File: src/rtl/rf_alu_pkg.sv
// Shared widths, select encodings and the ALU adder helper for the
// register-file / ID-EXE / ALU datapath slice.
package rf_alu_pkg;

  localparam int DW   = 16;
  localparam int AW   = 3;
  localparam int NREG = 8;

  localparam logic ALUOP_ADD = 1'b0;
  localparam logic ALUOP_SUB = 1'b1;

  localparam logic WB_SEL_ALU = 1'b0;
  localparam logic WB_SEL_MEM = 1'b1;

  localparam logic RB_SEL_RN = 1'b0;
  localparam logic RB_SEL_RD = 1'b1;

  localparam logic OPB_SEL_REG = 1'b0;
  localparam logic OPB_SEL_IMM = 1'b1;

  localparam logic LI_SEL_LLI = 1'b0;
  localparam logic LI_SEL_LHI = 1'b1;

  typedef logic [DW-1:0] word_t;
  typedef logic [AW-1:0] raddr_t;

  // 17-bit add so the carry out falls out as the top bit
  function automatic logic [DW:0] alu_add(input word_t a, input word_t b, input logic cin);
    alu_add = {1'b0, a} + {1'b0, b} + {{DW{1'b0}}, cin};
  endfunction

endpackage

File: src/rtl/rf_8x16.sv
// 8x16 register file: one write port, two full-width combinational read
// ports and a byte-wide debug view port. Reads never see a same-edge write.
module rf_8x16
  import rf_alu_pkg::*;
(
  input  logic          clk,
  input  logic          rst_n,
  input  logic          we,
  input  logic [AW-1:0] waddr,
  input  logic [DW-1:0] wdata,
  input  logic [AW-1:0] ra_addr,
  output logic [DW-1:0] ra_data,
  input  logic [AW-1:0] rb_addr,
  output logic [DW-1:0] rb_data,
  input  logic [AW-1:0] rv_addr,
  output logic [7:0]    rv_byte
);

  word_t mem_r [NREG];

  // Register array storage with asynchronous clear
  always_ff @(posedge clk or negedge rst_n) begin
    if (!rst_n) begin
      for (int i = 0; i < NREG; i++) begin
        mem_r[i] <= {DW{1'b0}};
      end
    end else if (we) begin
      mem_r[waddr] <= wdata;
    end
  end

  assign ra_data = mem_r[ra_addr];
  assign rb_data = mem_r[rb_addr];
  assign rv_byte = mem_r[rv_addr][7:0];

endmodule

File: src/rtl/rf_plus_alu.sv
// Datapath slice: register file, ID-stage operand muxing, ID/EXE buffer
// and a 16-bit add/subtract ALU with C/Z/N flags.
module rf_plus_alu
  import rf_alu_pkg::*;
(
  input  logic          clk,
  input  logic          Reset,
  input  logic [10:0]   Ins,
  input  logic [DW-1:0] WBData,
  input  logic [DW-1:0] MEMData,
  input  logic          WBRF,
  input  logic          WBresource,
  input  logic          RBresource,
  input  logic          OprandB,
  input  logic          LI,
  input  logic          Buff_IDEXE,
  input  logic          ALUop,
  input  logic          PSW_C,
  input  logic          Flag,
  output logic [7:0]    Rm,
  output logic [7:0]    Rd,
  output logic [DW-1:0] OutR,
  output logic [DW-1:0] LI_EXE,
  output logic [DW-1:0] Sum,
  output logic          C,
  output logic          Z,
  output logic          N
);

  word_t         wdata_s;
  raddr_t        rb_addr_s;
  word_t         data_a_s;
  word_t         data_b_s;
  word_t         opb_s;
  word_t         li_s;
  word_t         a_exe_r;
  word_t         b_exe_r;
  word_t         out_r;
  word_t         li_exe_r;
  word_t         b_mod_s;
  logic          cin_s;
  logic [DW:0]   sum_full_s;

  // Write-back and port-B address selection
  always_comb begin
    wdata_s   = WBData;
    rb_addr_s = Ins[4:2];
    case (WBresource)
      WB_SEL_ALU: wdata_s = WBData;
      WB_SEL_MEM: wdata_s = MEMData;
      default:    wdata_s = WBData;
    endcase
    case (RBresource)
      RB_SEL_RN: rb_addr_s = Ins[4:2];
      RB_SEL_RD: rb_addr_s = Ins[10:8];
      default:   rb_addr_s = Ins[4:2];
    endcase
  end

  rf_8x16 u_rf (
    .clk     (clk),
    .rst_n   (Reset),
    .we      (WBRF),
    .waddr   (Ins[10:8]),
    .wdata   (wdata_s),
    .ra_addr (Ins[7:5]),
    .ra_data (data_a_s),
    .rb_addr (rb_addr_s),
    .rb_data (data_b_s),
    .rv_addr (Ins[10:8]),
    .rv_byte (Rd)
  );

  assign Rm = data_a_s[7:0];

  // ID-stage operand B and load-immediate formation
  always_comb begin
    opb_s = data_b_s;
    li_s  = {8'h00, Ins[7:0]};
    case (OprandB)
      OPB_SEL_REG: opb_s = data_b_s;
      OPB_SEL_IMM: opb_s = {{(DW-3){1'b0}}, Ins[4:2]};
      default:     opb_s = data_b_s;
    endcase
    // LHI keeps the destination's low byte, read through port B
    case (LI)
      LI_SEL_LLI: li_s = {8'h00, Ins[7:0]};
      LI_SEL_LHI: li_s = {Ins[7:0], data_b_s[7:0]};
      default:    li_s = {8'h00, Ins[7:0]};
    endcase
  end

  // ID/EXE pipeline buffer
  always_ff @(posedge clk or negedge Reset) begin
    if (!Reset) begin
      a_exe_r  <= {DW{1'b0}};
      b_exe_r  <= {DW{1'b0}};
      out_r    <= {DW{1'b0}};
      li_exe_r <= {DW{1'b0}};
    end else if (Buff_IDEXE) begin
      a_exe_r  <= data_a_s;
      b_exe_r  <= opb_s;
      out_r    <= data_b_s;
      li_exe_r <= li_s;
    end
  end

  // ALU operand conditioning; subtract is A + ~B + cin
  always_comb begin
    b_mod_s = b_exe_r;
    case (ALUop)
      ALUOP_ADD: b_mod_s = b_exe_r;
      ALUOP_SUB: b_mod_s = ~b_exe_r;
      default:   b_mod_s = b_exe_r;
    endcase
    if (Flag) begin
      cin_s = PSW_C;
    end else begin
      cin_s = ALUop;
    end
  end

  assign sum_full_s = alu_add(a_exe_r, b_mod_s, cin_s);

  assign Sum    = sum_full_s[DW-1:0];
  assign C      = sum_full_s[DW];
  assign Z      = (sum_full_s[DW-1:0] == {DW{1'b0}});
  assign N      = sum_full_s[DW-1];
  assign OutR   = out_r;
  assign LI_EXE = li_exe_r;

endmodule

File: config.mk
export PLATFORM = ihp-sg13g2
export DESIGN_NAME = rf_plus_alu
export DESIGN_NICKNAME = d
export VERILOG_FILES = /design/src/rtl/rf_alu_pkg.sv /design/src/rtl/rf_8x16.sv /design/src/rtl/rf_plus_alu.sv
export SDC_FILE = /design/constraint.sdc
export NUM_CORES = 1
export LEC_CHECK = 0
export ABC_AREA = 0
export BUFFER_PORTS_ARGS = -buffer_cell sg13g2_buf_2
export CORE_UTILIZATION = 60
export DETAILED_ROUTE_END_ITERATION = 7
export GPL_TIMING_DRIVEN = 0
export PLACE_DENSITY = 0.82
export SYNTH_ARGS = -nofsm -noshare
export SYNTH_HDL_FRONTEND = slang
export SYNTH_SLANG_ARGS = --single-unit
File: constraint.sdc
create_clock -name clk -period 3.7 [get_ports clk]
set_clock_uncertainty 0.1 [all_clocks]
set_input_delay 0.74 -clock clk [delete_from_list [all_inputs] [get_ports clk]]
set_output_delay 0.74 -clock clk [all_outputs]
set_load 0.02 [all_outputs]
==> results of run 1 <==
## logic make-up (layout without fill, tap and decap cells)
kind of cell    count (synthesis)  in the layout
compound gates                285            285
xor+xnor                       45             45
buf+inv                       158            458
flops                         192            192
mux                           162            162
simple gates                  347            347
## worst paths after layout
path	depth (start not counted)	end	startpoint
max reg2reg	4	LI_EXE[0]	u_rf.mem_r[0]
min in group asynchronous	3	OutR[12]	Reset
max in group asynchronous	6	u_rf.mem_r[113]	Reset
max	16	C	Flag
min	2	LI_EXE[11]	LI_EXE[11]
min reg2reg	2	LI_EXE[11]	LI_EXE[11]
## flip-flops by register name, summed over array words and instances, names as in the netlist
name	flops
LI_EXE	16
OutR	16
a_exe_r	16
b_exe_r	16
u_rf.mem_r	128
## critical path, stage by stage
cell and delay [ps]:
buf_16 50, buf_2 100, and3_2 170, a21oi_2 60, nand3b_1 180, a221oi_1 220, a221oi_1 130, buf_2 120
o21ai_1 100, buf_2 120, o21ai_1 60, a221oi_1 210, buf_2 150, o21ai_1 70, a221oi_1 160, buf_2 140
## per-layer routing
metal / routed length [um] / track usage / vias up
Metal1: - / - / 5090
Metal3: 23400 / 0.211 / 697
Metal4: 5770 / 0.0215 / 18
Metal2: 26800 / 0.361 / 5335
Metal5: 123 / 0 / -
## layout make-up
cell class	instances	area share
Multi-Input combinational cell	839	0.432
Sequential cell	192	0.374
Timing Repair Buffer	251	0.0841
Clock buffer	49	0.0598
Buffer	120	0.0422
Inverter	38	0.00829
## report_power, final
part,internal (mW),switching (mW),total (mW)
clock,1.28,0.646,1.93
sequential,3.36,0.237,3.60
combinational,0.941,1.12,2.06
## cells in the final DEF (no fill, tap or decap), types with 3 or more instances in the layout
| master | instances |
|---|---|
| inv_1 | 37 |
| nor4_1 | 3 |
| nor2_1 | 114 |
| a221oi_1 | 12 |
| xnor2_1 | 36 |
| a21o_1 | 11 |
| a22oi_1 | 31 |
| nor3_1 | 7 |
| nor4_2 | 3 |
| nand2_1 | 94 |
| mux2_1 | 82 |
| buf_8 | 42 |
| buf_2 | 121 |
| a21oi_2 | 4 |
| a21oi_1 | 125 |
| buf_1 | 233 |
| xor2_1 | 9 |
| dfrbpq_1 | 192 |
| o21ai_1 | 101 |
| or2_1 | 12 |
| buf_16 | 18 |
| mux4_1 | 80 |
| nand2b_1 | 25 |
| nand3_1 | 23 |
| or4_1 | 4 |
| nor2b_1 | 28 |
| buf_4 | 6 |
| and3_1 | 8 |
| nand4_1 | 3 |
| nand3b_1 | 4 |
| or3_1 | 5 |
| and2_1 | 12 |
## timing repair
action	4_1_cts	5_1_grt
setup buffers	7	18
endpoints found under the setup margin	10	5
gates resized for setup	16	16
pin swaps	7	19
gates cloned	0	0
endpoints found under the hold margin	0	0
==> key figures, run 1 <==
STA
  • WHS: between 150 and 200 ps
  • Max-fanout violation count: 1
  • Final Hold Vio Count: 0
  • Final Cycle Share: 0.981
  • Rel. slew slack: 0.810
  • Final count of pins violating max slew: 0
  • Least-Margin Pin Slew: 477 ps
  • Setup ws final: ~70 ps
  • Final min period: between 3000 and 4000 ps
  • Setup TNS: 0 ps
  • Final setup fails: 0
  • F_max: ~280 MHz

Place
  • DP Worst Slack: -782 ps
  • Post-Place Cell Area: 23300 sq um
  • Placed insts: ~1400
  • Global placer's final weighted congestion: between 0.5 and 0.6
  • Dpl hpwl: just over 40000 um
  • IO buf count: between 100 and 150

Worst setup path
  • Startpoint types: input pin
  • WS Path Type: in -> out
  • Reg-to-reg slack, setup: 2570 ps
  • Crit path DAT: ~2800 ps
  • CP Capture Type: output pin
  • Crit path required time: about 2900 ps
  • Worst-path fanout max: 8

Yosys
  • Syn_nets: ~1200
  • Compound-Gate Fraction of Synth Area: 0.128
  • Mux contribution to synthesized area: 0.211
  • Synth Warn #: 1
  • Synth area leader: dfrbpq_1
  • #FFs+latches synth: between 150 and 200
  • Largest family of logic cells by synthesized area: multiplexers
  • Post-synth top cells: dfrbpq_1 (192), a21oi_1 (128), nor2_1 (114), buf_1 (106), o21ai_1 (101)
  • Syn Inst Count: roughly 1200
  • Fraction of the mapped netlist area in simple logic gates: 0.134
  • Dominant cells by area after synthesis: dfrbpq_1 (44%), mux4_1 (14%), mux2_1 (6.9%), a21oi_1 (5.4%), o21ai_1 (4.3%)
  • Most used DFF post-synth: dfrbpq_1
  • Sequential share of the synthesized area: 0.438
  • Synthesized area: between 20000 and 25000 sq um
  • Mean Syn Cell Area: around 18 sq um
  • Top-count cell post-synth: dfrbpq_1
  • XOR/XNOR share of the synthesized area: 0.0304
  • Synth top area share: 0.438
  • Yosys cell types: 35

Run status
  • Failing checks: fanout limit
  • Status: complete, but fails checks

Global route
  • Pin count of the biggest net entering global routing: 17
  • Initial antenna violation count: 0
  • Overflow after GRT: 0
  • Tot GR Track Use: 0.144
  • Vias in the first global route: roughly 11000
  • First-pass GRT wire length: between 80000 and 90000 um

Die
  • Num rows: 49
  • Core area: 34900 sq um
  • Die Span X: approximately 220 um
  • Die area: roughly 50000 sq um
  • Ports: between 100 and 150
  • Initial Utilization: 0.614
  • Die H: 224 um
  • N_taps: 0

Final layout
  • Antenna diodes: 0
  • Final instance area: approximately 25000 sq um
  • Fillers: approximately 1500
  • Finished Layout Cells: roughly 1500
  • Post-layout util: 0.720
  • Footprint of the multi-input gates: roughly 11000 sq um
  • Layout Area Growth over Synthesis: 17.3%
  • Final net count: 1545
  • FF/Latch Area: ~9400 sq um
  • Layout cell share with drive strength beyond 1: 0.132

Power
  • Peak supply drop: between 4 and 5 mV
  • P_leak: approximately 810 nW
  • Cell area power density: approximately 300 nW/um^2
  • Overall power: between 7 and 8 mW

Clocking
  • CTS max path bufs: 3
  • H-tree Lvls: 5
  • Post-CTS Hold Fix Bufs: 0
  • Cts bufs inserted: 49
  • CTS clk-pin slew, worst paths: about 30 ps
  • CTS tree: built
  • Clock latency on the worst-skew pair: about 380 ps
  • Root buffer cell: buf_8
  • CTS sink count: ~190

Route
  • DR pass1 iterations: 5
  • Routed via count divided by cell count: ~7.5
  • Via Count: ~11000
  • Antenna viol nets, final: 0
  • Starting DRT DRC Count: between 1000 and 1500
  • WL final: 56100 um
  • DRC: 0
  • Routed wire per std cell: about 38 um

Min path
  • Type of the most critical hold path: reg -> reg

Flow run
  • Max-Cap Viols: 0
Power figures use the tool's default switching activity.
==> run 2: changes to the inputs <==
--- a/config.mk
+++ b/config.mk
@@ -7,10 +7,9 @@
 export LEC_CHECK = 0
 export ABC_AREA = 0
 export BUFFER_PORTS_ARGS = -buffer_cell sg13g2_buf_2
-export CORE_UTILIZATION = 60
+export CORE_UTILIZATION = 35
 export DETAILED_ROUTE_END_ITERATION = 7
 export GPL_TIMING_DRIVEN = 0
-export PLACE_DENSITY = 0.82
 export SYNTH_ARGS = -nofsm -noshare
 export SYNTH_HDL_FRONTEND = slang
 export SYNTH_SLANG_ARGS = --single-unit
==> run 2 against run 1 <==
  * The run still ends with fanout limit unresolved
  * Worst setup slack better by 23 ps
  * Cell count fell by 0.54%
  * Global-route usage down 4.7 points
  * Register-to-register slack improved by 30 ps
  * Power up 0.16%
  * Non-clock buffer count down 8
  * Fmax grew 0.64%
  * Sequential share of layout area about the same
  * Largest cell class unchanged
  * Largest power group unchanged
==> key figures, run 2 (synthesis gave the netlist of run 1 again) <==
Power
  • P_leak: 2390 nW (+200%)
  • Sw frac: 0.265 (+0.00101)
  • Clock power frac: 0.256 (+0.002)
  • Power Internal: 5.58 mW (about the same)
  • Sw Pwr: 2.01 mW (+0.54%)
  • Cell area power density: 302 nW/um^2 (+0.22%)
  • Overall power: 7.60 mW (+0.16%)
  • Combinational power share: 0.273 (about the same)
  • Sequential share of power: 0.471 (-0.003)
  • Peak supply drop: 7.16 mV (+67%)

Route
  • Starting DRT DRC Count: 914 (-18%)
  • WL Metal4: 3960 um (-31%)
  • Metal2 WL: 29400 um (+9.6%)
  • WL final: 59700 um (+6.4%)
  • DR pass1 iterations: 5 (unchanged)
  • Routed via count divided by cell count: 7.23 (-3.3%)
  • Top sig layer: Metal5
  • WL Metal3: 26300 um (+12%)
  • Via Count: 10700 (-3.9%)
  • Antenna viol nets, final: 0 (unchanged)
  • DRC: 0 (unchanged)
  • Routed wire per std cell: 40.3 um (+7.0%)

Die
  • Die area: 79900 sq um (+59%)
  • Initial Utilization: 0.353 (-0.261)
  • Ports: 121 (unchanged)
  • Die Span X: 283 um (+26%)
  • N_taps: 0 (unchanged)
  • Num rows: 65 (+33%)
  • Die H: 283 um (+26%)
  • Core area: 60700 sq um (+74%)

STA
  • Final setup fails: 0 (unchanged)
  • Final Cycle Share: 0.974 (-0.00620)
  • Final count of pins violating max slew: 0 (unchanged)
  • Setup ws final: 94.9 ps (+23.0 ps)
  • Final Hold Vio Count: 0 (unchanged)
  • Least-Margin Pin Slew: 526 ps (+48.6 ps)
  • Max-fanout violation count: 1 (unchanged)
  • WHS: 186 ps (-7.10 ps)
  • F_max: 277 MHz (+0.64%)
  • Final min period: 3610 ps (-23.0 ps)
  • Rel. slew slack: 0.790 (-0.0194)

Place
  • Dpl hpwl: 46500 um (+12%)
  • Global placer's final weighted congestion: 0.515 (+1.3%)
  • IO buf count: 108 (unchanged)
  • Post-Place Cell Area: 23300 sq um (about the same)
  • Placed insts: 1414 (-0.071%)
  • DP Worst Slack: -816 ps (-34.4 ps)

Clocking
  • Clock latency on the worst-skew pair: 390 ps (about the same)
  • CTS clk-pin slew, worst paths: 30 ps (about the same)
  • Cts bufs inserted: 49 (unchanged)
  • CTS sink count: 192 (unchanged)
  • Root buffer cell: buf_8
  • CTS tree: built
  • CTS max path bufs: 3 (unchanged)
  • Post-CTS Hold Fix Bufs: 0 (unchanged)
  • H-tree Lvls: 5 (unchanged)

Worst setup path
  • WS Path Type: in -> out
  • Reg-to-reg slack, setup: 2600 ps (+30 ps)
  • Crit path required time: 2860 ps (about the same)
  • Worst-path fanout max: 8 (unchanged)
  • Crit path DAT: 2770 ps (-20 ps)
  • Startpoint types: input pin
  • CP Capture Type: output pin

Final layout
  • Most flops, register: u_rf.mem_r
  • Final instance area: 25200 sq um (about the same)
  • Fillers: 3655 (+150%)
  • Antenna diodes: 0 (unchanged)
  • Most frequent cells in the layout: buf_1 (219), dfrbpq_1 (192), a21oi_1 (125)
  • Max reg flops: 128 (unchanged)
  • Layout cell share with drive strength beyond 1: 0.139 (+0.00679)
  • Final net count: 1537 (-0.52%)
  • Finished Layout Cells: 1481 (-0.54%)
  • Most common cell after layout, fill and taps aside: buf_1
  • Layout Area Growth over Synthesis: 17.3% (about the same)

Run status
  • Status: complete, but fails checks
  • Failing checks: fanout limit

Global route
  • Pin count of the biggest net entering global routing: 17 (unchanged)
  • Overflow after GRT: 0 (unchanged)
  • Tot GR Track Use: 0.0963 (-0.0473)
  • Initial antenna violation count: 0 (unchanged)
  • First-pass GRT wire length: 85800 um (+4.4%)
  • Vias in the first global route: 10600 (-1.5%)

Min path
  • Type of the most critical hold path: reg -> reg

Flow run
  • Max-Cap Viols: 0 (unchanged)
run 2: power by group through the flow:
stage	Combinational, mW	Clock [mW]	Sequential [mW]
after global routing	2.24	2.03	3.61
after detailed placement	2.00	0	3.59
final	2.08	1.94	3.58
after global placement	1.91	0	3.60
after floorplan	1.30	0	3.57
after CTS	2.03	1.94	3.57
run 2: area by class of cell:
class	count	area [sq um]	share of cell area
multi-input combinational	839	10900	0.433
sequential	192	9410	0.374
timing repair buffer	243	2090	0.0831
clock buffer	49	1500	0.0598
buffer	120	1050	0.0419
inverter	38	210	0.00837
run 2: final timing paths:
check	from	end	cells after the start
setup / recovery	Flag	Z	15
hold / removal	LI_EXE[11]	LI_EXE[11]	2
setup reg to reg	u_rf.mem_r[23]	LI_EXE[7]	4
hold reg to reg	LI_EXE[11]	LI_EXE[11]	2
max in group asynchronous	Reset	u_rf.mem_r[87]	5
min in group asynchronous	Reset	b_exe_r[13]	2
run 2: per-stage QoR:
stage	util	setup TNS [ps]
CTS	0.410	0
finish	0.414	0
global route	0.414	-1.48
global placement	0.369	-134
floorplan	-	0
detailed placement	0.383	-4950
run 2: timing repair:
action,CTS,global route
pin swaps,6,16
setup endpoints to repair,11,4
setup buffers,8,10
gates resized for setup,17,27
run 2: layer usage:
layer	up-vias	GRT usage
Metal1	5062	-
Metal2	5178	0.233
Metal3	465	0.152
Metal4	6	0.00893
Metal5	-	0
run 2: critical path, cell delays in order:
cell      delay, ps
buf_16           50
buf_4            90
nand2b_1         80
a21o_1          130
a221oi_1        250
a221oi_1        180
a221oi_1        180
buf_2           120
buf_1            90
o21ai_1          80
xnor2_1         110
or4_1           220
or4_1           210
nor4_2           90
buf_2           130
